===== src/rtl/mode_controller.sv =====
// mode_controller -- registered sequencing front-end for the DE10-Lite ALU.
//
// Debounces and edge-detects the two push-buttons. Steps the 2-bit MODE
// select on KEY[0]. Toggles between tracking the switches live and holding
// a frozen snapshot on KEY[1].
//
// Optional feature macro: MODE_CONTROLLER_AUTO_SCAN_EN. When it is defined,
// a held KEY[0] auto-repeats the MODE advance every SCAN_CYCLES cycles.
//
// Ports:
//   CLK         in   1   system clock
//   RST         in   1   asynchronous active-high reset
//   KEY         in   2   raw push-buttons, active-low (0 = advance, 1 = hold)
//   SW          in  10   raw switches: [3:0]=X, [7:4]=Y, [9:8]=operation
//   MODE        out  2   datapath unit select
//   X, Y        out  4   operands
//   OPERATION   out  2   per-unit operation select
//   HOLD        out  1   1 = operands frozen
//   MODE_CHANGE out  1   one-cycle pulse accompanying each MODE update

// Per-key synchronizer + debouncer + press detector.
//   key_i   : raw key, active-low, asynchronous
//   press_o : one-cycle press event (debounced 1->0), registered-source
//   level_o : debounced level (1 = released)
module mode_key_debounce #(
    parameter int DEBOUNCE_CYCLES = 500000,
    parameter int CNT_W           = 20
) (
    input  logic CLK,
    input  logic RST,
    input  logic key_i,
    output logic press_o,
    output logic level_o
);
    logic [1:0]       sync_q;
    logic [CNT_W-1:0] cnt_q, cnt_d;
    logic             deb_q, deb_d;
    logic             deb_prev_q;
    logic [1:0]       valid_q;
    logic             armed_q, armed_d;
    logic             synced;

    assign synced = sync_q[1];

    always_comb begin
        cnt_d = '0;
        deb_d = deb_q;
        if (synced != deb_q) begin
            if (cnt_q == CNT_W'(DEBOUNCE_CYCLES - 1)) begin
                deb_d = synced;
            end else begin
                cnt_d = cnt_q + 1'b1;
            end
        end
    end

    // A key held through reset must not produce an event. Arming happens
    // only once the synchronizer shows a real released level, or after a
    // debounced release.
    always_comb begin
        armed_d = armed_q;
        if (valid_q[1] && synced && deb_q) armed_d = 1'b1;
        if (!deb_prev_q && deb_q)          armed_d = 1'b1;
    end

    always_ff @(posedge CLK or posedge RST) begin
        if (RST) begin
            sync_q     <= 2'b11;
            cnt_q      <= '0;
            deb_q      <= 1'b1;
            deb_prev_q <= 1'b1;
            valid_q    <= 2'b00;
            armed_q    <= 1'b0;
        end else begin
            sync_q     <= {sync_q[0], key_i};
            cnt_q      <= cnt_d;
            deb_q      <= deb_d;
            deb_prev_q <= deb_q;
            valid_q    <= {valid_q[0], 1'b1};
            armed_q    <= armed_d;
        end
    end

    // The press is detected one cycle after the debounced flip. This places
    // the MODE/HOLD update DEBOUNCE_CYCLES+3 edges after KEY is first
    // sampled low.
    assign press_o = armed_q & deb_prev_q & ~deb_q;
    assign level_o = deb_q;
endmodule

module mode_controller #(
    parameter int DEBOUNCE_CYCLES = 500000,
    parameter int CNT_W           = 20,
    parameter int SCAN_CYCLES     = 25000000
) (
    input  logic       CLK,
    input  logic       RST,
    input  logic [1:0] KEY,
    input  logic [9:0] SW,
    output logic [1:0] MODE,
    output logic [3:0] X,
    output logic [3:0] Y,
    output logic [1:0] OPERATION,
    output logic       HOLD,
    output logic       MODE_CHANGE
);
    typedef enum logic {LIVE = 1'b0, FROZEN = 1'b1} state_t;

    // Parameter sanity: an illegal configuration elaborates to nothing useful.
    if (DEBOUNCE_CYCLES < 2 || SCAN_CYCLES < 1) begin : g_bad_params
    end

    logic [1:0] key_press;
    logic [1:0] key_level;
    logic       unused_level;

    for (genvar i = 0; i < 2; i++) begin : g_key
        mode_key_debounce #(
            .DEBOUNCE_CYCLES(DEBOUNCE_CYCLES),
            .CNT_W          (CNT_W)
        ) u_deb (
            .CLK    (CLK),
            .RST    (RST),
            .key_i  (KEY[i]),
            .press_o(key_press[i]),
            .level_o(key_level[i])
        );
    end

    logic [9:0] sw1_q, sw2_q;
    state_t     state_q, state_d;
    logic [1:0] mode_q, mode_d;
    logic [3:0] x_q, x_d, y_q, y_d;
    logic [1:0] op_q, op_d;
    logic       mc_q, mc_d;
    logic       advance;

`ifdef MODE_CONTROLLER_AUTO_SCAN_EN
    localparam int SCAN_W = (SCAN_CYCLES > 1) ? $clog2(SCAN_CYCLES) : 1;

    logic [SCAN_W-1:0] scan_cnt_q, scan_cnt_d;
    logic              scan_run_q, scan_run_d;
    logic              scan_tick;

    assign unused_level = key_level[1];

    // Runs only after a real press, so a key held through reset never scans.
    assign scan_tick = scan_run_q && !key_press[0] && !key_level[0] &&
                       (scan_cnt_q == SCAN_W'(SCAN_CYCLES - 1));

    always_comb begin
        scan_run_d = !key_level[0] && (key_press[0] || scan_run_q);
        scan_cnt_d = '0;
        if (scan_run_q && !key_press[0] && !key_level[0] && !scan_tick)
            scan_cnt_d = scan_cnt_q + 1'b1;
    end

    always_ff @(posedge CLK or posedge RST) begin
        if (RST) begin
            scan_cnt_q <= '0;
            scan_run_q <= 1'b0;
        end else begin
            scan_cnt_q <= scan_cnt_d;
            scan_run_q <= scan_run_d;
        end
    end

    assign advance = key_press[0] | scan_tick;
`else
    assign unused_level = ^key_level;
    assign advance      = key_press[0];
`endif

    always_comb begin
        state_d = state_q;
        mode_d  = mode_q;
        x_d     = x_q;
        y_d     = y_q;
        op_d    = op_q;
        mc_d    = 1'b0;

        if (advance) begin
            mode_d = mode_q + 2'd1;
            mc_d   = 1'b1;
        end

        // LIVE loads every cycle, including the one that enters FROZEN,
        // so the snapshot is the synced SW from the press cycle.
        case (state_q)
            LIVE: begin
                x_d  = sw2_q[3:0];
                y_d  = sw2_q[7:4];
                op_d = sw2_q[9:8];
                if (key_press[1]) state_d = FROZEN;
            end
            FROZEN: begin
                if (key_press[1]) state_d = LIVE;
            end
            default: state_d = LIVE;
        endcase
    end

    always_ff @(posedge CLK or posedge RST) begin
        if (RST) begin
            sw1_q   <= '0;
            sw2_q   <= '0;
            state_q <= LIVE;
            mode_q  <= '0;
            x_q     <= '0;
            y_q     <= '0;
            op_q    <= '0;
            mc_q    <= 1'b0;
        end else begin
            sw1_q   <= SW;
            sw2_q   <= sw1_q;
            state_q <= state_d;
            mode_q  <= mode_d;
            x_q     <= x_d;
            y_q     <= y_d;
            op_q    <= op_d;
            mc_q    <= mc_d;
        end
    end

    assign MODE        = mode_q;
    assign X           = x_q;
    assign Y           = y_q;
    assign OPERATION   = op_q;
    assign HOLD        = (state_q == FROZEN);
    assign MODE_CHANGE = mc_q;
endmodule


===== config.mk =====
export PLATFORM = ihp-sg13g2
export DESIGN_NAME = mode_controller
export DESIGN_NICKNAME = d
export VERILOG_FILES = /design/src/rtl/mode_controller.sv
export SDC_FILE = /design/constraint.sdc
export NUM_CORES = 1
export LEC_CHECK = 0
export ABC_AREA = 1
export CAP_MARGIN = 30
export CORE_ASPECT_RATIO = 0.7
export CORE_MARGIN = 20
export CORE_UTILIZATION = 50
export DETAILED_ROUTE_END_ITERATION = 8
export DONT_BUFFER_PORTS = 1
export MAX_ROUTING_LAYER = Metal4
export PLACE_DENSITY = 0.67
export SLEW_MARGIN = 20
export SYNTH_ARGS = -nofsm -noshare
export SYNTH_HDL_FRONTEND = slang
export SYNTH_SLANG_ARGS = --single-unit

===== constraint.sdc =====
create_clock -name CLK -period 2.5 [get_ports CLK]
set_input_delay 0.5 -clock CLK [delete_from_list [all_inputs] [get_ports CLK]]
set_output_delay 0.5 -clock CLK [all_outputs]
set_load 0.02 [all_outputs]

==> out/metrics.yaml, run 1 <==
power:
  p_leak_nw: 339
  clkPwrFrac_pct: 30.2
  internal-power_mw: 2.38
  p_sw_mw: 0.382
  comb_power_share_pct: 1.5
  ir_drop_mv: 4.43
  seqPwrFrac_pct: 68.3
  p_total_mw: 2.76
  p_per_area_nw_per_um2: 419
  swShare_pct: 13.9
detailed_routing:
  drt_iter0_drc: 70
  viasPerCell: 5.90
  drt_wl_total_um: 7280
  drt-pass1-iter-count: 4
  vias: 1972
  ant_nets: 0
  drc: 0
  wl_per_cell_um: 21.8
clock_tree:
  cts_buffers: 17
  cts_resized: 0
  cts_tree: "done"
  insertion_delay_ns: 0.33
  clock_sinks: 86
  cts_max_level: 4
  clock_tree.root_cell: "buf_4"
  post-cts-setup-buffer-count: 0
  ctsHoldBuffers: 0
  cts_buffer_depth: 2
  clk_pin_slew_ns: 0.03
status:
  status: "finished, violations left"
  violations: "max-fanout violations"
global_routing:
  grt_pass1_vias: 2101
  gr-usage-metal2_pct: 11.4
  gr-total-overflow: 0
  grt_first_pass_wirelength_um: 12200
  grt_max_degree: 17
  track_usage_pct: 6.58
  gr-usage-metal3_pct: 7.96
  busiest_layer: "Metal2"
  grt_util_metal4_pct: 0.0400
  antenna_found_initial: 0
worst_setup_path:
  worstSetupStartpointType: "register"
  cp.arrival_ns: 2.06
  reg2regPathDepth: 14
  reg2reg_to: "g_key[1].u_deb.cnt_q[17]"
  r2r_slack_ns: 0.65
  worstPathMaxFanout: 4
  end_kind: "register"
  path_class: "reg -> reg"
  crit_required_ns: 2.71
  r2r_start: "g_key[1].u_deb.cnt_q[0]"
timing:
  clock.fmax_ghz: 0.542
  setup_ws_ns: 0.654
  slew-limit-headroom_pct: 90.3
  rsz0062_at_grt: "no"
  tns_ns: 0
  setup_violations: 0
  worst_clock_skew_ns: 0.00466
  drv_fanout: 1
  holdWs_ns: 0.188
  min_period_ns: 1.85
  finalHoldViolations: 0
  tightest_slew_ns: 0.244
  post-route-period-util_pct: 73.8
  slew_violations: 0
layout:
  drive_gt1_share_pct: 10.8
  register_area_um2: 4210
  fin_cells: 334
  area_delta_synth_final_pct: 9.02
  multi_input_area_um2: 1560
  fin_util_pct: 57.7
  insertedDiodeCount: 0
  n_fill_cell: 565
  layout.nets: 340
  fin_area_um2: 6580
floorplan:
  fp.dieH_um: 132
  initial_core_util_pct: 53.0
  rows: 23
  core_um2: 11400
  io_pins: 28
  fp.dieArea_um2: 22600
  die_w_um: 171
  nWellTaps: 0
run:
  drv_cap: 0
yosys:
  synth.most_common_cell: "dfrbpq_1"
  yosysTopAreaCell: "dfrbpq_1"
  synthCells: 294
  synth_area_um2: 6030
  postSynthAreaPerCell_um2: 20.5
  synth.distinct_cells: 22
  yosysWarnings: 1
  synth-seq-cells: 86
  yosys-top-cells-count: "dfrbpq_1 (86), nor2_1 (49), inv_1 (42)"
  synth_seq_area_share_pct: 69.8
  synth_area_leaders: "dfrbpq_1 (70%), nor2_1 (5.9%), nor3_1 (5.9%), inv_1 (3.8%), mux2_1 (3.3%)"
  synth_ff_type: "dfrbpq_1"
  syn_nets: 308
  yosysTopAreaCellShare_pct: 69.8
worst_hold_path:
  min_path_cells: 0
  hp-class: "reg -> reg"
  hold_start: "g_key[1].u_deb.sync_q[0]"
  min_to: "g_key[1].u_deb.sync_q[1]"
place:
  gp_congestion: 0.586
  pre_cts_ws_ns: 0.682
  dpl_cell_area_um2: 6130
  placedCellCount: 307
  place_hpwl_um: 5430
  port_buffers: 0
==> flip-flops by register name (all words and copies together) (netlist names) <==
register	flops
HOLD	1
MODE	2
MODE_CHANGE	1
OPERATION	2
X	4
Y	4
g_key.u_deb.armed_q	2
g_key.u_deb.cnt_q	40
g_key.u_deb.deb_prev_q	2
g_key.u_deb.level_o	2
g_key.u_deb.sync_q	4
g_key.u_deb.valid_q	2
sw1_q	10
sw2_q	10
==> area by class of cell <==
cell class	count	share of cell area, %
tie cells	1	0.110
inverters	42	3.48
repair buffers	16	1.82
multi-input cells	162	23.8
flip-flops and latches	86	64.1
clock inverters	10	0.828
clock buffers	17	5.96
==> power by group through the flow <==
stage	combinational (mW)	clock, mW	sequential [mW]
after floorplan	0.0283	0	1.90
after global placement	0.0405	0	1.90
after detailed placement	0.0415	0	1.90
after CTS	0.0418	0.856	1.88
after global routing	0.0457	0.901	1.89
final	0.0402	0.833	1.88
==> cells in the final DEF, fill, tap and decap left out, drive strengths merged <==
| cell type | Yosys | final |
|---|---|---|
| inv | 42 | 52 |
| xor2 | 4 | 4 |
| o21ai | 3 | 3 |
| nand2 | 22 | 22 |
| a21oi | 3 | 3 |
| and2 | 1 | 1 |
| mux2 | 11 | 11 |
| nor4 | 3 | 3 |
| nand4 | 5 | 5 |
| tiehi | 1 | 1 |
| nor2 | 51 | 51 |
| nor3 | 43 | 43 |
| nor2b | 7 | 7 |
| xnor2 | 1 | 1 |
| buf | 3 | 33 |
| nand3 | 8 | 8 |
| dfrbpq | 86 | 86 |
==> layer usage <==
| metal | routed length (um) | share of wire [%] |
|---|---|---|
| Metal2 | 3960 | 54 |
| Metal3 | 3250 | 45 |
| Metal4 | 70 | 0.96 |
| Metal5 | 0 | 0 |
==> cells by family after synthesis <==
kind of cell,synth area share [%]
AND/OR/NAND/NOR,20.5
multiplexers,3.31
XOR/XNOR,1.20
flip-flops,69.8
other,0.120
AO/OA/AOI/OAI,0.902
buffers and inverters,4.15
==> worst max-delay path by stage <==
| stage | slack (ns) | depth (start not counted) | startpoint | endpoint |
|---|---|---|---|---|
| 3_5_place_dp | 0.68 | 11 | g_key[0].u_deb.cnt_q[0] | g_key[0].u_deb.cnt_q[19] |
| 2_1_floorplan | 0.30 | 1 | RST | HOLD |
| 5_1_grt | 0.47 | 14 | g_key[1].u_deb.cnt_q[0] | g_key[1].u_deb.cnt_q[17] |
| 4_1_cts | 0.67 | 14 | g_key[1].u_deb.cnt_q[0] | g_key[1].u_deb.cnt_q[17] |
| 3_3_place_gp | 0.72 | 11 | g_key[0].u_deb.cnt_q[0] | g_key[0].u_deb.cnt_q[19] |
| 6_report | 0.65 | 14 | g_key[1].u_deb.cnt_q[0] | g_key[1].u_deb.cnt_q[17] |
==> critical path: stages (launching register included) <==
cell	delay (ns)
dfrbpq_1	0.21
nand3_1	0.11
nor2b_1	0.17
nand2_2	0.09
nor2b_2	0.08
nand2_1	0.09
nor2b_2	0.09
nand2_2	0.08
nor2_2	0.09
nand2_2	0.09
nor4_2	0.21
nand2_2	0.10
nor2_1	0.13
nand2_1	0.09
nor2b_1	0.09
Note: power is estimated with default switching activity, not from simulation.
==> inputs of run 2 (changes only) <==
==> constraint.sdc (replaced) <==
create_clock -name CLK -period 1.8 [get_ports CLK]
set_input_delay 0.36 -clock CLK [delete_from_list [all_inputs] [get_ports CLK]]
set_output_delay 0.36 -clock CLK [all_outputs]
set_load 0.02 [all_outputs]
==> out/metrics.yaml, run 2 (same netlist as run 1, synthesis figures left out) <==
power:
  ir_drop_mv: 6.24  # was 4.43 mV
  p_total_mw: 3.83  # was 2.76 mW
  p_per_area_nw_per_um2: 565  # was 419 nW/um^2
  p_leak_nw: 326  # was 339 nW
layout:
  layout.nets: 364  # was 340
  area_delta_synth_final_pct: 12.4  # was 9.02%
  fin_cells: 358  # was 334
  layout_commonest_cell: "dfrbpq_1"  # unchanged
  insertedDiodeCount: 0  # unchanged
  layout_common_cells: "dfrbpq_1 (83), inv_1 (50), nor2_1 (48)"  # was dfrbpq_1 (86), inv_1 (52), nor2_1 (49)
  register_area_um2: 4220  # was 4210 um^2
  largest_register_ffs: 40  # unchanged
  multi_input_area_um2: 1580  # was 1560 um^2
  largestRegisters: "g_key.u_deb.cnt_q x40, sw1_q x10, sw2_q x10"  # unchanged
  n_fill_cell: 565  # unchanged
  drive_gt1_share_pct: 12.6  # was 10.8%
  top_register: "g_key.u_deb.cnt_q"  # unchanged
global_routing:
  track_usage_pct: 6.77  # was 6.58%
  antenna_found_initial: 0  # unchanged
  grt_max_degree: 17  # unchanged
  grt_first_pass_wirelength_um: 12400  # was 12,200 um
  grt_pass1_vias: 2084  # was 2,101
  gr-total-overflow: 0  # unchanged
clock_tree:
  clock_tree.root_cell: "buf_4"  # unchanged
  clk_pin_slew_ns: 0.03  # about the same
  insertion_delay_ns: 0.33  # about the same
  cts_tree: "done"  # unchanged
  cts_max_level: 4  # unchanged
  cts_buffers: 17  # unchanged
  clock_sinks: 86  # unchanged
  cts_buffer_depth: 2  # unchanged
timing:
  setup_ws_ns: -0.0188  # was 0.654 ns
  clock.fmax_ghz: 0.550  # was 0.542 GHz
  drv_fanout: 1  # unchanged
  post-route-period-util_pct: 101  # was 73.8%
  holdWs_ns: 0.0577  # was 0.188 ns
  setup_violations: 1  # was 0
  slew-limit-headroom_pct: 90.2  # was 90.3%
  tightest_slew_ns: 0.246  # was 0.244 ns
  finalHoldViolations: 0  # unchanged
  min_period_ns: 1.82  # was 1.85 ns
  worst_clock_skew_ns: 0.00401  # was 0.00466 ns
  rsz0062_at_grt: "yes"  # was no
  slew_violations: 0  # unchanged
place:
  gp_congestion: 0.585  # was 0.586
  pre_cts_ws_ns: 0.0109  # was 0.682 ns
  port_buffers: 0  # unchanged
  placedCellCount: 314  # was 307
  place_hpwl_um: 5570  # was 5430 um
worst_setup_path:
  r2r_start: "g_key[0].u_deb.cnt_q[0]"  # was g_key[1].u_deb.cnt_q[0]
  path_class: "reg -> reg"  # unchanged
  end_kind: "register"  # unchanged
  reg2regPathDepth: 13  # was 14
  worstPathMaxFanout: 4  # unchanged
  cp.arrival_ns: 2.03  # was 2.06 ns
  crit_required_ns: 2.01  # was 2.71 ns
  worstSetupStartpointType: "register"  # unchanged
  cp-startpoint: "g_key[0].u_deb.cnt_q[0]"  # was g_key[1].u_deb.cnt_q[0]
status:
  violations: "max-fanout violations, negative setup slack"  # was max-fanout violations
  status: "finished, violations left"  # unchanged
floorplan:
  rows: 23  # unchanged
  core_um2: 11400  # unchanged
  initial_core_util_pct: 53.0  # unchanged
  die_w_um: 171  # unchanged
  fp.dieH_um: 132  # unchanged
  io_pins: 28  # unchanged
  fp.dieArea_um2: 22600  # unchanged
  nWellTaps: 0  # unchanged
detailed_routing:
  drt_iter0_drc: 103  # was 70
  drt-pass1-iter-count: 4  # unchanged
  drt_wl_total_um: 7830  # was 7280 um
  viasPerCell: 5.76  # was 5.90
  wl_per_cell_um: 21.9  # was 21.8 um
  drc: 0  # unchanged
  ant_nets: 0  # unchanged
  vias: 2061  # was 1,972
run:
  drv_cap: 0  # unchanged
worst_hold_path:
  min_path_cells: 0  # unchanged
  hp-class: "in -> reg"  # was reg -> reg
  hold_start: "SW[3]"  # was g_key[1].u_deb.sync_q[0]
==> run 2: cell count changes in the layout (fill, tap and decap cells not counted), moves of 2 or more <==
cell and delta:
buf_1 +24, dfrbpq_1 -3, dfrbpq_2 +3, inv_1 -2, inv_2 +2, nand2_1 -2, nand2_2 +2
==> run 2: worst max-delay path, stage by stage, from the launching register on <==
cell,delay [ns]
dfrbpq_2,0.20
nand2_2,0.07
nor3_2,0.14
nand4_1,0.13
buf_2,0.13
nor3_2,0.11
nand3_1,0.17
nor3_2,0.18
nand3_1,0.12
buf_4,0.10
nor3_2,0.15
nand2_2,0.09
nand2_2,0.03
nor2b_2,0.09
==> run 2: repair_timing <==
item                                    in CTS  in global routing
endpoints found under the setup margin       1                  9
setup buffers                                1                 16
resized for setup                            0                  8
hold buffers                                 0                  0
pin swaps                                    1                 13
==> run 2: metal layers <==
metal | up-vias | global-route usage, % | routed length, um
Metal5 | - | - | 0
Metal4 | 0 | 0 | 62
Metal3 | 11 | 8.05 | 3330
Metal2 | 916 | 11.9 | 4450
Metal1 | 1134 | - | -
==> run 2: metrics by stage <==
| step | utilization (%) | setup TNS [ns] | instance area [um^2] |
|---|---|---|---|
| 2_1_floorplan | - | 0 | 6030 |
| 3_3_place_gp | 54.2 | 0 | 6180 |
| 3_5_place_dp | 54.2 | 0 | 6180 |
| 4_1_cts | 58.2 | 0 | 6640 |
| 5_1_grt | 59.5 | -0.403 | 6780 |
| 6_report | 59.5 | -0.0188 | 6780 |
==> run 2: final timing paths <==
kind                                            endpoint  slack, ns
max in group asynchronous       g_key[0].u_deb.cnt_q[19]       1.13
worst min register to register  g_key[0].u_deb.sync_q[1]       0.19
worst max-delay path            g_key[0].u_deb.cnt_q[19]      -0.02
min in group asynchronous       g_key[1].u_deb.cnt_q[16]       0.37
worst min-delay path                            sw1_q[3]       0.06
worst max register to register  g_key[0].u_deb.cnt_q[19]      -0.02
==> run 2: cell type report <==
type,count,share of cell area (%)
Sequential cell,86,62.2
Multi-Input combinational cell,162,23.3
Clock buffer,17,5.78
Timing Repair Buffer,40,4.42
Inverter,42,3.43
Clock inverter,10,0.803
Tie cell,1,0.107
==> run 2: power breakdown <==
part	internal (mW)	switching, mW
logic	0.0180	0.0413
registers	2.60	0.0195
clock network	0.686	0.467
total	3.30	0.528
==> inputs of run 3 (changes only) <==
--- a/config.mk
+++ b/config.mk
@@ -14,6 +14,7 @@
 export DONT_BUFFER_PORTS = 1
 export MAX_ROUTING_LAYER = Metal4
 export PLACE_DENSITY = 0.67
+export REMOVE_ABC_BUFFERS = 1
 export SLEW_MARGIN = 20
 export SYNTH_ARGS = -nofsm -noshare
 export SYNTH_HDL_FRONTEND = slang
==> out/metrics.yaml, run 3 (same netlist as run 1, synthesis figures left out) <==
status:
  status: "finished, violations left"  # unchanged
  violations: "max-fanout violations"  # was max-fanout violations, negative setup slack
detailed_routing:
  drt_wl_total_um: 7700  # was 7830 um
  wl_per_cell_um: 21.7  # was 21.9 um
  drc: 0  # unchanged
  viasPerCell: 5.83  # was 5.76
  drt_iter0_drc: 70  # was 103
  drt-pass1-iter-count: 4  # unchanged
  ant_nets: 0  # unchanged
  vias: 2070  # was 2,061
clock_tree:
  clock_tree.root_cell: "buf_4"  # unchanged
  clk_pin_slew_ns: 0.04  # was 0.03 ns
  clock_sinks: 86  # unchanged
  ctsHoldBuffers: 0  # unchanged
  cts_tree: "done"  # unchanged
  cts_buffer_depth: 2  # unchanged
  cts_max_level: 4  # unchanged
  cts_buffers: 17  # unchanged
  insertion_delay_ns: 0.33  # about the same
worst_setup_path:
  slowest_delay_ns: 0.20  # about the same
  worstPathMaxFanout: 4  # unchanged
  cpMostUsedCell: "nor3_2"  # unchanged
  cpMaxStageDelayCell: "dfrbpq_2"  # unchanged
  end_kind: "register"  # unchanged
  worstSetupStartpointType: "register"  # unchanged
  cp.arrival_ns: 1.91  # was 2.03 ns
  crit_required_ns: 2.00  # was 2.01 ns
  path_class: "reg -> reg"  # unchanged
  r2r_slack_ns: 0.09  # was -0.02 ns
  cp_cell_sequence: "nand2_2, nor3_2, nand4_1, nor3_2, nand3_1, nor3_2, nand3_1, buf_1, nor2_2, and2_1, nor2_1, nor3_1"  # was nand2_2, nor3_2, nand4_1, buf_2, nor3_2, nand3_1, nor3_2, nand3_1, buf_4, nor3_2, nand2_2, nand2_2, nor2b_2
power:
  p_per_area_nw_per_um2: 569  # was 565 nW/um^2
  ir_drop_mv: 6.41  # was 6.24 mV
  p_leak_nw: 327  # was 326 nW
  p_total_mw: 3.84  # was 3.83 mW
place:
  placedCellCount: 311  # was 314
  place_hpwl_um: 5690  # was 5570 um
  port_buffers: 0  # unchanged
  gp_congestion: 0.582  # was 0.585
  pre_cts_ws_ns: 0.0458  # was 0.0109 ns
run:
  drv_cap: 0  # unchanged
global_routing:
  antenna_found_initial: 0  # unchanged
  track_usage_pct: 6.80  # was 6.77%
  grt_first_pass_wirelength_um: 12600  # was 12,400 um
  gr-total-overflow: 0  # unchanged
  grt_pass1_vias: 2195  # was 2,084
  grt_max_degree: 17  # unchanged
layout:
  area_delta_synth_final_pct: 11.8  # was 12.4%
  multi_input_area_um2: 1570  # was 1580 um^2
  insertedDiodeCount: 0  # unchanged
  fin_cells: 355  # was 358
  drive_gt1_share_pct: 11.5  # was 12.6%
  layout_commonest_cell: "dfrbpq_1"  # unchanged
  layout_common_cells: "dfrbpq_1 (83), inv_1 (51), nor2_1 (48)"  # was dfrbpq_1 (83), inv_1 (50), nor2_1 (48)
  register_area_um2: 4220  # unchanged
  layout.nets: 361  # was 364
  top_register: "g_key.u_deb.cnt_q"  # unchanged
  largestRegisters: "g_key.u_deb.cnt_q x40, sw1_q x10, sw2_q x10"  # unchanged
  n_fill_cell: 568  # was 565
  largest_register_ffs: 40  # unchanged
timing:
  min_period_ns: 1.71  # was 1.82 ns
  tightest_slew_ns: 0.238  # was 0.246 ns
  drv_fanout: 1  # unchanged
  slew-limit-headroom_pct: 90.5  # was 90.2%
  clock.fmax_ghz: 0.585  # was 0.550 GHz
  slew_violations: 0  # unchanged
  worst_clock_skew_ns: 0.00424  # was 0.00401 ns
  finalHoldViolations: 0  # unchanged
  post-route-period-util_pct: 95.0  # was 101%
  setup_violations: 0  # was 1
  holdWs_ns: 0.0577  # about the same
  setup_ws_ns: 0.0892  # was -0.0188 ns
worst_hold_path:
  hp-class: "in -> reg"  # unchanged
floorplan:
  fp.dieH_um: 132  # unchanged
  initial_core_util_pct: 53.0  # unchanged
  nWellTaps: 0  # unchanged
  fp.dieArea_um2: 22600  # unchanged
  io_pins: 28  # unchanged
  die_w_um: 171  # unchanged
  core_um2: 11400  # unchanged
  rows: 23  # unchanged
==> run 3: timing repair <==
item	4_1_cts	5_1_grt
resized for setup	0	7
setup buffers	0	17
hold endpoints to repair	0	0
setup endpoints to repair	0	9
==> run 3: worst max-delay path: cells and delay by family, from the launching register on <==
kind,cells,cell delay [ns]
DFF,1,0.20
buffers and inverters,1,0.11
and+or+nand+nor,11,1.28
==> run 3: metrics by stage <==
| stage | area [um^2] | utilization [%] | setup TNS (ns) |
|---|---|---|---|
| 6_report | 6740 | 59.2 | 0 |
| 5_1_grt | 6740 | 59.2 | -0.0644 |
| 3_5_place_dp | 6160 | 54.0 | 0 |
| 4_1_cts | 6600 | 58.0 | 0 |
| 3_3_place_gp | 6160 | 54.0 | 0 |
| 2_1_floorplan | 6010 | - | -22.01 |
==> run 3: report_power, final <==
| group | total (mW) | switching (mW) | internal, mW |
|---|---|---|---|
| sequential | 2.62 | 0.0199 | 2.60 |
| combinational | 0.0580 | 0.0406 | 0.0174 |
| clock | 1.16 | 0.472 | 0.686 |
| total | 3.84 | 0.533 | 3.30 |
==> run 3: final timing paths <==
check,from,endpoint,depth (start not counted)
min in group asynchronous,RST,g_key[1].u_deb.cnt_q[18],1
min,SW[4],sw1_q[4],0
min reg2reg,sw1_q[6],sw2_q[6],0
max in group asynchronous,RST,g_key[1].u_deb.cnt_q[11],3
max,g_key[0].u_deb.cnt_q[0],g_key[0].u_deb.cnt_q[17],12
max reg2reg,g_key[0].u_deb.cnt_q[0],g_key[0].u_deb.cnt_q[17],12
==> run 3: layout make-up <==
cell class | instances | share of cell area [%]
Clock buffer | 17 | 5.81
Clock inverter | 10 | 0.807
Inverter | 42 | 3.42
Multi-Input combinational cell | 162 | 23.3
Sequential cell | 86 | 62.6
Tie cell | 1 | 0.108
Timing Repair Buffer | 37 | 3.98
==> run 3: routing by layer <==
metal | global-route usage (%) | wire length, um | vias to the layer above
Metal1 | - | - | 1133
Metal2 | 11.5 | 4170 | 911
Metal3 | 8.41 | 3450 | 26
Metal4 | 0 | 81 | 0
Metal5 | - | 0 | -
